**config.mk**
```make
export PLATFORM = ihp-sg13g2
export DESIGN_NAME = conv_window_scheduler
export DESIGN_NICKNAME = d
export VERILOG_FILES = /design/src/rtl/conv_window_scheduler.sv
export SDC_FILE = /design/constraint.sdc
export NUM_CORES = 1
export LEC_CHECK = 0
export ABC_AREA = 1
export BUFFER_PORTS_ARGS = -buffer_cell sg13g2_buf_2
export CAP_MARGIN = 20
export CORE_AREA = 24 24 87 90
export DETAILED_ROUTE_END_ITERATION = 10
export DIE_AREA = 0 0 111 114
export SYNTH_ARGS = -nofsm -noshare
export SYNTH_HDL_FRONTEND = slang
export SYNTH_SLANG_ARGS = --single-unit
```
**constraint.sdc**
```tcl
create_clock -name clk -period 1 [get_ports clk]
set_input_delay 0 -clock clk [delete_from_list [all_inputs] [get_ports clk]]
set_output_delay 0 -clock clk [all_outputs]
set_load 0.01 [all_outputs]
```
**src/rtl/conv_window_scheduler.sv**
```systemverilog
// rtl/conv_window_scheduler.sv - credit-gated sliding-window issue scheduler
// with a LAT-deep result tag pipeline for a convolution datapath.
module conv_window_scheduler #(
  parameter int KERNEL  = 3,
  parameter int IMG_W   = 8,
  parameter int IMG_H   = 8,
  parameter int STRIDE  = 1,
  parameter int LAT     = 1,
  parameter int CREDITS = 4,
  localparam int RW = (IMG_H > 1) ? $clog2(IMG_H) : 1,
  localparam int CW = (IMG_W > 1) ? $clog2(IMG_W) : 1
) (
  input  logic          clk,
  input  logic          rst,
  input  logic          start,
  input  logic          cred_ret,
  output logic          calc_en,
  output logic [RW-1:0] win_row,
  output logic [CW-1:0] win_col,
  output logic          res_valid,
  output logic [RW-1:0] res_row,
  output logic [CW-1:0] res_col,
  output logic          res_last,
  output logic          busy,
  output logic          done
);

  localparam int OUT_W    = (IMG_W - KERNEL) / STRIDE + 1;
  localparam int OUT_H    = (IMG_H - KERNEL) / STRIDE + 1;
  localparam int LAST_COL = (OUT_W - 1) * STRIDE;
  localparam int LAST_ROW = (OUT_H - 1) * STRIDE;
  localparam int CRW      = $clog2(CREDITS + 1);

  typedef enum logic [1:0] {IDLE, RUN, DRAIN, DONE} state_t;

  state_t         state, state_nxt;
  logic [RW-1:0]  row;
  logic [CW-1:0]  col;
  logic [CRW-1:0] credit;
  logic           issue;
  logic           last_col;
  logic           last_win;
  logic           pipe_busy;

  logic           v_pipe [LAT];
  logic           l_pipe [LAT];
  logic [RW-1:0]  r_pipe [LAT];
  logic [CW-1:0]  c_pipe [LAT];

  assign issue    = (state == RUN) && (credit != '0);
  assign last_col = (col == CW'(LAST_COL));
  assign last_win = last_col && (row == RW'(LAST_ROW));

  assign calc_en   = issue;
  assign win_row   = row;
  assign win_col   = col;
  assign res_valid = v_pipe[LAT-1];
  assign res_last  = l_pipe[LAT-1];
  assign res_row   = r_pipe[LAT-1];
  assign res_col   = c_pipe[LAT-1];

  always_comb begin
    pipe_busy = 1'b0;
    for (int i = 0; i < LAT; i++) begin
      if (v_pipe[i]) pipe_busy = 1'b1;
    end
  end

  always_ff @(posedge clk) begin
    if (rst) state <= IDLE;
    else     state <= state_nxt;
  end

  always_comb begin
    state_nxt = state;
    busy      = 1'b0;
    done      = 1'b0;
    case (state)
      IDLE: begin
        if (start) state_nxt = RUN;
      end
      RUN: begin
        busy = 1'b1;
        if (issue && last_win) state_nxt = DRAIN;
      end
      DRAIN: begin
        busy = 1'b1;
        if (!pipe_busy) state_nxt = DONE;
      end
      DONE: begin
        done      = 1'b1;
        state_nxt = IDLE;
      end
      default: state_nxt = IDLE;
    endcase
  end

  // Counters are cleared after the final window so the next frame starts clean.
  always_ff @(posedge clk) begin
    if (rst) begin
      row <= '0;
      col <= '0;
    end else if (state == IDLE && start) begin
      row <= '0;
      col <= '0;
    end else if (issue) begin
      if (last_win) begin
        row <= '0;
        col <= '0;
      end else if (last_col) begin
        row <= row + RW'(STRIDE);
        col <= '0;
      end else begin
        col <= col + CW'(STRIDE);
      end
    end
  end

  // A return while full and not issuing is dropped so credit never exceeds CREDITS.
  always_ff @(posedge clk) begin
    if (rst) begin
      credit <= CRW'(CREDITS);
    end else if (issue && !cred_ret) begin
      credit <= credit - CRW'(1);
    end else if (!issue && cred_ret && credit != CRW'(CREDITS)) begin
      credit <= credit + CRW'(1);
    end
  end

  always_ff @(posedge clk) begin
    if (rst) begin
      for (int i = 0; i < LAT; i++) begin
        v_pipe[i] <= 1'b0;
        l_pipe[i] <= 1'b0;
        r_pipe[i] <= '0;
        c_pipe[i] <= '0;
      end
    end else begin
      v_pipe[0] <= issue;
      l_pipe[0] <= issue && last_win;
      r_pipe[0] <= issue ? row : '0;
      c_pipe[0] <= issue ? col : '0;
      for (int i = 1; i < LAT; i++) begin
        v_pipe[i] <= v_pipe[i-1];
        l_pipe[i] <= l_pipe[i-1];
        r_pipe[i] <= r_pipe[i-1];
        c_pipe[i] <= c_pipe[i-1];
      end
    end
  end

endmodule

```
==> impl.org, run 1 <==
** Outcome
- Run status :: complete, no violations

** Global route
- Entering global routing, the biggest net connects 7 pins.
- Number of global-route vias before repair :: 753
- Antenna violations before repair :: 0
- First-pass GRT wire length :: 4470 µm
- In the global route stage, overall resource usage came out at 0.0338.
- For this run the aggregate overflow at the end of global routing stands at 0.

** Logic synthesis
- Of all cell types, the one taking the most synthesized area is sg13g2_dfrbpq_1.
- The number of different library cells used by synthesis comes to 19.
- Post-synthesis sequential element count :: 19
- Sequential share of the synthesized area :: 0.584
- The average instance in the mapped netlist occupies 16.3 µm².
- Top FF cell, synth :: sg13g2_dfrbpq_1
- For this run, the number of Yosys warnings is 1.
- Top-count cell post-synth :: sg13g2_dfrbpq_1
- After technology mapping, the gate count stands at 98.
- List of most frequent post-synthesis cells :: sg13g2_dfrbpq_1 (19), sg13g2_inv_1 (13), sg13g2_nor2_1 (13), sg13g2_nand2_1 (9), sg13g2_a21oi_1 (8)
- Mapped cell area :: 0.00159 mm²
- The share of synthesized area in the top cell type comes to 0.584.
- Dominant cells by area after synthesis :: sg13g2_dfrbpq_1 (58%), sg13g2_nor2_1 (5.9%), sg13g2_a21oi_1 (4.6%)

** Clocking
- The tree is rooted in a sg13g2_buf_2.
- The clock passes through at most 2 buffers.
- Number of clock sinks seen by CTS :: 19
- Max H-tree Level :: 2
- Clock latency of the later-clocked register in the worst-skew pair :: 0.19 ns
- Number of buffers created by CTS :: 5
- TritonCTS built the clock tree.
- CTS clock-pin slew for the worst setup and hold paths :: 0.06 ns

** Placed design
- Input and output buffers added on the ports amount to 20.
- Detailed placement HPWL :: 2260 µm
- The congestion estimate from routability-driven global placement came to 0.491.

** Power
- Pwr Density :: 769 mW/mm²
- In this run the static leakage power is 114 nW.
- Max IR drop VDD :: 3790 µV

** STA
- Final setup vio count :: 0
- The max-slew violation count came to 0.
- Hold timing on the final database bottoms out at a slack of 0.0548 ns.
- The worst pin sits at a relative slew slack of 0.945.
- The count of endpoints failing hold in the final timing report was 0.
- Setup repair after global routing missed its margin :: true
- At the pin with the least slew margin, the transition time is 0.137 ns.
- Final period util :: 0.911
- The number of max-fanout violations in the final report was 0.
- Max Clock Skew :: 0.0103 ns
- Based on the critical path, the design can be clocked at up to 1100 MHz.
- Final setup TNS :: 0 ns
- The smallest clock period supported by the final layout is computed as 0.911 ns.

** Drt
- First-pass DRT Iterations :: 4
- Detail-routed via count per cell :: 4.95
- 1st-iter DRT viols :: 81
- WL final :: 2810 µm
- Wire length per cell :: 18.7 µm
- The detailed router placed 742 vias in this run.
- After detailed routing, the number of remaining DRC violations is 0.
- ANT nets after route :: 0

** Setup path
- Critical Path Fanout Max :: 5
- Reg2Reg Capture Point :: credit[1]$_SDFFE_PP0P_
- The worst register-to-register path has a setup slack of 0.09 ns.
- The worst setup path is of the reg2reg kind.
- The worst register-to-register path begins at state[0]$_SDFFE_PP0P_.
- At the worst endpoint, the required time is 1.07 ns.
- Worst path arrival time :: 0.98 ns
- The worst setup path is captured at a register.
- The most critical setup path has its startpoint at state[0]$_SDFFE_PP0P_.
- Element type at the critical path start :: register
- The critical path ends at credit[1]$_SDFFE_PP0P_.
- Measured in cells, the most critical reg-to-reg path has a length of 6.

** Floorplanning
- For this configuration, the core starts out at a cell density of 0.419.
- # IOs :: 21
- Die width :: 111 µm
- The die covers 0.0127 mm².
- The floorplan step set the die height to 114 µm.
- During tapcell insertion the tool placed 0 well taps.
- In this run the standard cell core region covers 0.00380 mm².
- Floorplan row count :: 16

** Job
- Across the run, the number of max-cap violations was 0.

** Cells and area
- Area of combinational cells with multiple inputs :: 591 µm²
- Layout area overhead :: 28.4%
- Number of diodes added for antenna fixing :: 0
- At the end of the flow, the number of nets in the layout was 155.
- In the final layout, flip-flops and latches occupy 940 µm².
- Counting the fill cells in the layout gives 237.
- Fraction of final layout cells with drive strength greater than 1 :: 0.287

** Min path
- The worst hold path belongs to the class in2reg.
[logic make-up after synthesis]
| kind of cell | Yosys count | synth area share |
|---|---|---|
| simple gates | 47 | 0.253 |
| flops | 19 | 0.584 |
| compound gates | 14 | 0.0830 |
| buf+inv | 14 | 0.0489 |
| xor+xnor | 3 | 0.0273 |
| other cells | 1 | 0.00455 |
[placed cells by master (no fill, tap or decap)]
| master | netlist | layout |
|---|---|---|
| sg13g2_a21oi_1 | 8 | 7 |
| sg13g2_a21oi_2 | 1 | 2 |
| sg13g2_buf_1 | 0 | 7 |
| sg13g2_buf_2 | 0 | 25 |
| sg13g2_dfrbpq_1 | 19 | 14 |
| sg13g2_dfrbpq_2 | 0 | 5 |
| sg13g2_dlygate4sd3_1 | 0 | 1 |
| sg13g2_inv_1 | 13 | 13 |
| sg13g2_inv_2 | 1 | 2 |
| sg13g2_nand2_1 | 9 | 8 |
| sg13g2_nand2_2 | 4 | 5 |
| sg13g2_nand2b_1 | 2 | 2 |
| sg13g2_nand3_1 | 7 | 7 |
| sg13g2_nand4_1 | 1 | 1 |
| sg13g2_nor2_1 | 13 | 12 |
| sg13g2_nor2_2 | 3 | 4 |
| sg13g2_nor2b_1 | 2 | 2 |
| sg13g2_nor3_1 | 5 | 5 |
| sg13g2_nor4_1 | 1 | 1 |
| sg13g2_o21ai_1 | 5 | 5 |
| sg13g2_tiehi | 1 | 19 |
| sg13g2_xnor2_1 | 1 | 1 |
| sg13g2_xor2_1 | 2 | 2 |
[final cells by class]
cell class	instances	area share
clock buffer	5	0.0221
clock inverter	1	0.00266
inverter	14	0.0390
multi-input combinational	64	0.289
sequential	19	0.459
tie	19	0.0673
timing repair buffer	28	0.121
[where the power goes]
group,internal [mW],total (mW),switching (mW)
Combinational,0.0861,0.209,0.123
Sequential,1.08,1.10,0.0263
Clock,0.102,0.262,0.160
Total,1.26,1.57,0.309
[through the flow]
stage	worst slack (ns)	instances	utilization	power [mW]	area [µm²]
after floorplan	0.136	116	-	1.24	1730
after global placement	0.0390	137	0.503	1.30	1910
after detailed placement	0.00743	137	0.503	1.30	1910
after CTS	0.0256	145	0.523	1.56	1990
after global routing	0.00261	150	0.539	1.65	2050
final	0.0889	150	0.539	1.57	2050
[sequential cells by signal, indices dropped and copies added (netlist names)]
name	cells
win_row	3
credit	3
c_pipe	3
state	2
win_col	3
r_pipe	3
l_pipe	1
v_pipe	1
[critical path, cell delays in order, from the launching register on]
cell and delay, ns:
sg13g2_dfrbpq_2 0.22, sg13g2_inv_2 0.04, sg13g2_nor2_2 0.09, sg13g2_nand3_1 0.16, sg13g2_buf_1 0.11, sg13g2_xor2_1 0.10
sg13g2_a21oi_1 0.08
[worst min path at each step]
stage | start | endpoint | slack [ns] | depth (start not counted)
floorplan | rst | l_pipe[0]$_SDFF_PP0_ | 0.06 | 1
finish | start | state[1]$_SDFFE_PP0P_ | 0.05 | 4
global placement | rst | l_pipe[0]$_SDFF_PP0_ | 0.16 | 2
global route | start | state[1]$_SDFFE_PP0P_ | 0.06 | 4
CTS | start | state[0]$_SDFFE_PP0P_ | 0.06 | 4
detailed placement | rst | l_pipe[0]$_SDFF_PP0_ | 0.16 | 2
[metal layers]
layer | part of all wire | track usage | wire length [µm]
Metal2 | 0.59 | 0.0922 | 1650
Metal3 | 0.40 | 0.0489 | 1110
Metal4 | 0.017 | 0 | 47
Metal5 | 0 | 0 | 0
[what timing repair did]
action / in CTS / in global routing
endpoints found under the setup margin: 1 / 14
pin swaps: 1 / 4
hold buffers: 1 / 0
hold endpoints to repair: 2 / 0
cloned: 0 / 0
resized for setup: 0 / 9
setup buffers: 1 / 5
No activity file was read; power rests on OpenSTA's default activity.
==> run 2, diff against run 1 <==
--- a/config.mk
+++ b/config.mk
@@ -9,7 +9,7 @@
 export BUFFER_PORTS_ARGS = -buffer_cell sg13g2_buf_2
 export CAP_MARGIN = 20
-export CORE_AREA = 24 24 87 90
+export CORE_MARGIN = 24
+export CORE_UTILIZATION = 25
 export DETAILED_ROUTE_END_ITERATION = 10
-export DIE_AREA = 0 0 111 114
 export SYNTH_ARGS = -nofsm -noshare
 export SYNTH_HDL_FRONTEND = slang
==> constraint.sdc (replaced) <==
create_clock -name clk -period 1.17 [get_ports clk]
set_input_delay 0 -clock clk [delete_from_list [all_inputs] [get_ports clk]]
set_output_delay 0 -clock clk [all_outputs]
set_load 0.02 [all_outputs]
==> impl.org, run 2 (synthesis results as in run 1) <==
** Clocking
- TritonCTS clock tree :: built (unchanged)
- The number of buffers inserted to repair setup after CTS came to 0 (was 1).
- The H-tree depth came to 2 (unchanged).
- Number of buffers created by CTS :: 5 (unchanged)
- CTS clock-pin slew for the worst setup and hold paths :: 0.04 ns (was 0.06 ns)
- Post-cts repair resize count :: 0 (unchanged)
- The root cell of the clock tree was sg13g2_buf_4 (was sg13g2_buf_2).
- The number of clock sinks came to 19 (unchanged).
- The clock latency on the worst-skew pair came to 0.19 ns (about the same).
- The worst-case clock buffer depth came to 2 (unchanged).
- The count of hold-fix buffers inserted at cts was 1 (unchanged).

** Setup path
- The reg-to-reg critical path startpoint is state[1]$_SDFFE_PP0P_ (was state[0]$_SDFFE_PP0P_).
- Source of the critical timing path :: state[1]$_SDFFE_PP0P_ (was state[0]$_SDFFE_PP0P_)
- Element type at the critical path start :: register (unchanged)
- The required arrival time at the worst endpoint is 1.22 ns (was 1.07 ns).
- The critical path arrival came to 1.03 ns (was 0.98 ns).
- The maximum fanout along the worst path came to 6 (was 5).
- Worst-case reg-to-reg path depth :: 6 (unchanged)
- Critical path capture point type :: register (unchanged)
- R2R Setup Slk :: 0.20 ns (was 0.09 ns)
- The worst setup path category is reg2reg (unchanged).

** Min path
- The worst min-delay path class is in2reg (unchanged).
- Worst Hold Path Cells :: 4 (unchanged)
- Min-delay src :: start (unchanged)

** Floorplanning
- The area of the core was 0.00602 mm² (was 0.00380 mm²).
- Tap cell instance count :: 0 (unchanged)
- Die width :: 128 µm (was 111 µm)
- # IOs :: 21 (unchanged)
- The starting utilization of the core area was 0.265 (was 0.419).
- Die area :: 0.0164 mm² (was 0.0127 mm²)
- Height of the die :: 128 µm (was 114 µm)
- Floorplan row count :: 20 (was 16)

** STA
- Hold Slack :: 0.0939 ns (was 0.0548 ns)
- Final setup TNS :: 0 ns (unchanged)
- Final max-slew violation count :: 0 (unchanged)
- Max Clock Skew :: 0.00303 ns (was 0.0103 ns)
- Setup repair after global routing missed its margin: false (was true).
- Final setup vio count :: 0 (unchanged)
- The fraction of the cycle the final worst path needs is 0.831 (was 0.911).
- Headroom to the max-slew limit :: 0.929 (was 0.945)
- Transition time at the pin with the least slew margin :: 0.179 ns (was 0.137 ns)
- Post-layout min period :: 0.972 ns (was 0.911 ns)
- Fmax :: 1030 MHz (was 1100 MHz)
- Final Hold Fails :: 0 (unchanged)
- Pins over their fanout limit :: 0 (unchanged)

** Drt
- Detail-routed via count per cell :: 4.90 (was 4.95)
- The residual antenna-violating net count after detailed routing was 0 (unchanged).
- First-pass DRT Iterations :: 4 (unchanged)
- The count of vias placed by the detailed router came to 701 (was 742).
- WL final :: 2850 µm (was 2810 µm)
- DRC viols :: 0 (unchanged)
- 1st-iter DRT viols :: 50 (was 81)
- The routed wirelength normalized by instance count was 19.9 µm (was 18.7 µm).

** Cells and area
- The layout-stage area growth over the synthesis result is 25.5% (was 28.4%).
- Most common cell after layout, fill and taps aside :: sg13g2_buf_2 (unchanged)
- The fraction of final layout cells sized beyond drive strength 1 is 0.238 (was 0.287).
- The layout net count is 148 (was 155).
- Commonest cells after routing, fill and taps aside :: sg13g2_buf_2 (20), sg13g2_dfrbpq_1 (19), sg13g2_tiehi (19), sg13g2_inv_1 (14), sg13g2_nor2_1 (13) (was sg13g2_buf_2 (25), sg13g2_tiehi (19), sg13g2_dfrbpq_1 (14), sg13g2_inv_1 (13), sg13g2_nor2_1 (12))
- The number of cells in the finished layout apart from fillers came to 143 (was 150).
- The number of inserted diodes came to 0 (unchanged).

** Outcome
- Run status :: complete, no violations (unchanged)

** Global route
- The overall routing resource usage was 0.0258 (was 0.0338).
- Number of global-route vias before repair :: 680 (was 753)
- Antenna violations before repair :: 0 (unchanged)
- The global-route wire length before repair was 4440 µm (was 4470 µm).
- The total congestion overflow came to 0 (unchanged).
- Largest net degree at the start of global routing :: 7 (unchanged)

** Placed design
- The count of port buffers added during placement came to 20 (unchanged).
- The half-perimeter wire length after placement is 2300 µm (was 2260 µm).
- The placer's final routability congestion estimate is 0.492 (was 0.491).
- The cell total after placement is 136 (was 137).

** Power
- Fraction of power consumed by combinational cells :: 0.119 (was 0.133)
- The switching power total came to 0.274 mW (was 0.309 mW).
- The maximum ir drop on the vdd rail came to 2800 µV (was 3790 µV).
- The overall power after layout came to 1.41 mW (was 1.57 mW).
- Clock share of power :: 0.215 (was 0.167)
- The part of the total power dissipated in sequential elements came to 0.666 (was 0.700).
- Static power due to leakage :: 254 nW (was 114 nW)
- The internal power was 1.14 mW (was 1.26 mW).
- The cell area power density came to 706 mW/mm² (was 769 mW/mm²).
- The switching power share of the total came to 0.194 (was 0.196).

** Job
- MaxCap Viol Count :: 0 (unchanged)
==> run 2: routing by layer <==
metal | global-route usage | share of wire | wire (µm) | vias up
Metal5 | 0 | 0 | 0 | -
Metal3 | 0.0398 | 0.42 | 1200 | 8
Metal2 | 0.0665 | 0.56 | 1610 | 289
Metal4 | 0 | 0.017 | 49 | 0
Metal1 | - | - | - | 404
==> run 2: final cells by class <==
type	count	area [µm²]
Clock buffer	5	72.6
Clock inverter	1	5.44
Fill cell	416	4020
Inverter	14	78.0
Multi-Input combinational cell	64	579
Sequential cell	19	931
Tie cell	19	138
Timing Repair Buffer	21	198
==> run 2: critical path, cell delays in order (launching register included) <==
cell,delay (ns)
sg13g2_dfrbpq_1,0.23
sg13g2_nand2b_1,0.12
sg13g2_a21oi_2,0.12
sg13g2_nand2_2,0.12
sg13g2_nor2_2,0.10
sg13g2_a21oi_1,0.08
sg13g2_nor3_1,0.08
==> run 2: through the flow <==
step | utilization | setup WS (ns) | instance area (µm²)
floorplan | - | 0.260 | 1730
global placement | 0.317 | 0.192 | 1910
detailed placement | 0.317 | 0.213 | 1910
CTS | 0.332 | 0.194 | 2000
global route | 0.332 | 0.0384 | 2000
finish | 0.332 | 0.198 | 2000
==> run 2: path summary, 6_finish.rpt <==
kind,to
worst min-delay path,state[0]$_SDFFE_PP0P_
worst max register to register,win_row[2]$_SDFFE_PP0P_
worst max-delay path,win_row[2]$_SDFFE_PP0P_
worst min register to register,credit[0]$_SDFFE_PP0P_
==> run 2: power by group through the flow <==
stage                     Combinational (mW)  Clock, mW  Sequential, mW
after floorplan                        0.116          0           0.952
after global placement                 0.165          0           0.951
after detailed placement               0.166          0           0.952
after CTS                              0.170      0.319           0.941
after global routing                   0.190      0.347           0.944
final                                  0.168      0.303           0.941
==> run 3, diff against run 2 <==
clock period = 0.99 ns   (was 1.17 ns; I/O delays follow)
==> impl.org, run 3 (synthesis results as in run 1) <==
** Outcome
- Run status :: complete, no violations (unchanged)

** Drt
- The residual antenna-violating net count after detailed routing was 0 (unchanged).
- The mean number of vias per cell came to 4.82 (was 4.90).
- Wire length per cell :: 19.0 µm (was 19.9 µm)
- Detailed-route via count :: 713 (was 701)
- Metal4 wire len :: 11 µm (was 49 µm)
- The detailed-routed wire length on Metal3 is 1310 µm (was 1200 µm).
- The number of design-rule violations left by the first detailed-router iteration came to 43 (was 50).
- The sum of routed wire segments on Metal2 is 1490 µm (was 1610 µm).
- The aggregate routed wire length was 2810 µm (was 2850 µm).
- DRC viols :: 0 (unchanged)
- The number of iterations in the first detailed-routing pass was 4 (unchanged).

** Placed design
- The count of port buffers added during placement is 20 (unchanged).
- Placed standard-cell area :: 0.00192 mm² (was 0.00191 mm²)
- Minimum setup slack after placement :: 0.0461 ns (was 0.213 ns)
- The half-perimeter wire length after placement was 2190 µm (was 2300 µm).
- Routability congestion estimate from global placement :: 0.492 (about the same)

** Cells and area
- The core occupancy in the finished layout is 0.342 (was 0.332).
- The fraction of final layout cells sized beyond drive strength 1 came to 0.284 (was 0.238).
- Area of combinational cells with multiple inputs :: 591 µm² (was 579 µm²)
- Number of nets at the end of the flow :: 153 (was 148)
- Commonest cells after routing, fill and taps aside :: sg13g2_buf_2 (20), sg13g2_tiehi (19), sg13g2_dfrbpq_1 (16), sg13g2_inv_1 (12), sg13g2_nor2_1 (12) (was sg13g2_buf_2 (20), sg13g2_dfrbpq_1 (19), sg13g2_tiehi (19), sg13g2_inv_1 (14), sg13g2_nor2_1 (13))
- Layout Cell Area excl Fill :: 0.00206 mm² (was 0.00200 mm²)
- The footprint of the flip-flops and latches came to 936 µm² (was 931 µm²).
- The leading cell type in the layout, fill and taps excluded is sg13g2_buf_2 (unchanged).
- Layout area overhead :: 29.1% (was 25.5%)
- The number of filler instances in the final layout is 419 (was 416).
- Number of diodes added for antenna fixing :: 0 (unchanged)

** Floorplanning
- The vertical extent of the die is 128 µm (unchanged).
- The starting utilization of the core area is 0.265 (unchanged).
- The well-tap cell count is 0 (unchanged).
- The area of the core was 0.00602 mm² (unchanged).
- # IOs :: 21 (unchanged)
- Floorplan row count :: 20 (unchanged)
- Die width :: 128 µm (unchanged)
- Die area :: 0.0164 mm² (unchanged)

** STA
- The transition time at the pin with the least slew margin is 0.155 ns (was 0.179 ns).
- The final worst clock skew is 0.00391 ns (was 0.00303 ns).
- Headroom to the max-slew limit :: 0.938 (was 0.929)
- Final setup TNS :: 0 ns (unchanged)
- The minimum clock period after layout is 0.938 ns (was 0.972 ns).
- Final Hold Fails :: 0 (unchanged)
- Pins over their fanout limit :: 0 (unchanged)
- The max-slew violation count came to 0 (unchanged).
- The final setup slack of the worst path came to 0.0516 ns (was 0.198 ns).
- Final period util :: 0.948 (was 0.831)
- The highest achievable clock rate was 1070 MHz (was 1030 MHz).
- Final setup vio count :: 0 (unchanged)

** Job
- The max capacitance violation total came to 0 (unchanged).

** Clocking
- The number of clock buffers inserted by TritonCTS was 5 (unchanged).
- Clock latency of the later-clocked register in the worst-skew pair :: 0.18 ns (was 0.19 ns)
- The post-CTS clock slew at the launch and capture registers of the worst setup and hold paths came to 0.04 ns (about the same).
- TritonCTS clock tree :: built (unchanged)
- CTS Buffer Depth :: 2 (unchanged)
- The H-tree depth was 2 (unchanged).
- The root cell of the clock tree is sg13g2_buf_4 (unchanged).
- Number of clock sinks seen by CTS :: 19 (unchanged)

** Global route
- First-pass GRT wire length :: 4230 µm (was 4440 µm)
- The overall routing resource usage came to 0.0244 (was 0.0258).
- The number of global-route vias before repair is 721 (was 680).
- Antenna violations before repair :: 0 (unchanged)
- Total global routing overflow :: 0 (unchanged)
- The largest net degree at the start of global routing came to 7 (unchanged).

** Power
- Static power due to leakage :: 252 nW (was 254 nW)
- The overall power after layout was 1.68 mW (was 1.41 mW).
- The maximum ir drop on the vdd rail was 5950 µV (was 2800 µV).
- Pwr Density :: 818 mW/mm² (was 706 mW/mm²)

** Setup path
- The critical path arrival is 1.00 ns (was 1.03 ns).
- The required arrival time at the worst endpoint is 1.05 ns (was 1.22 ns).
- The worst setup path category was reg2reg (unchanged).
- The slack of the worst reg-to-reg path came to 0.05 ns (was 0.20 ns).
- Element type at the critical path start :: register (unchanged)
- Critical Path Fanout Max :: 5 (was 6)
- Critical path capture point type :: register (unchanged)

** Min path
- Hold/Removal Path Class :: in2reg (unchanged)
run 3: changes by cell type in the layout (fill, tap and decap cells not counted), sizes merged:
cell  delta
buf      +5
run 3: layer usage:
| layer | global-route usage | share of wire |
|---|---|---|
| Metal5 | 0 | 0 |
| Metal3 | 0.0440 | 0.47 |
| Metal4 | 0 | 0.0039 |
| Metal2 | 0.0547 | 0.53 |
run 3: timing repair:
action / 4_1_cts / 5_1_grt
resized for setup: 0 / 8
hold buffers: 1 / 0
setup endpoints to repair: 0 / 9
setup buffers: 0 / 3
endpoints found under the hold margin: 2 / 0
run 3: path summary, 6_finish.rpt:
kind | start | end | cells past startpoint
worst max-delay path | state[1]$_SDFFE_PP0P_ | state[1]$_SDFFE_PP0P_ | 5
worst min-delay path | start | state[1]$_SDFFE_PP0P_ | 4
worst max register to register | state[1]$_SDFFE_PP0P_ | state[1]$_SDFFE_PP0P_ | 5
worst min register to register | credit[0]$_SDFFE_PP0P_ | credit[0]$_SDFFE_PP0P_ | 1
run 3: power breakdown:
group / switching [mW] / total (mW) / internal (mW)
registers: 0.0221 / 1.11 / 1.09
logic: 0.138 / 0.218 / 0.0803
clock network: 0.166 / 0.354 / 0.188
run 3: metrics by stage:
step,std cells,hold slack (ns)
after global routing,148,0.0973
after detailed placement,138,0.158
after floorplan,116,0.0587
final,148,0.0818
after CTS,145,0.0865
after global placement,138,0.163
run 3: critical path: stages, from the launching register on:
cell             delay (ns)
sg13g2_dfrbpq_2        0.20
sg13g2_nand2b_1        0.10
sg13g2_a21oi_2         0.10
sg13g2_nand2_2         0.11
sg13g2_o21ai_1         0.16
sg13g2_nor2b_2         0.15
run 3: area by class of cell:
class	instances	area share
Clock inverter	1	0.00264
Timing Repair Buffer	26	0.114
Tie cell	19	0.0670
Multi-Input combinational cell	64	0.287
Inverter	14	0.0396
Sequential cell	19	0.455
Clock buffer	5	0.0352
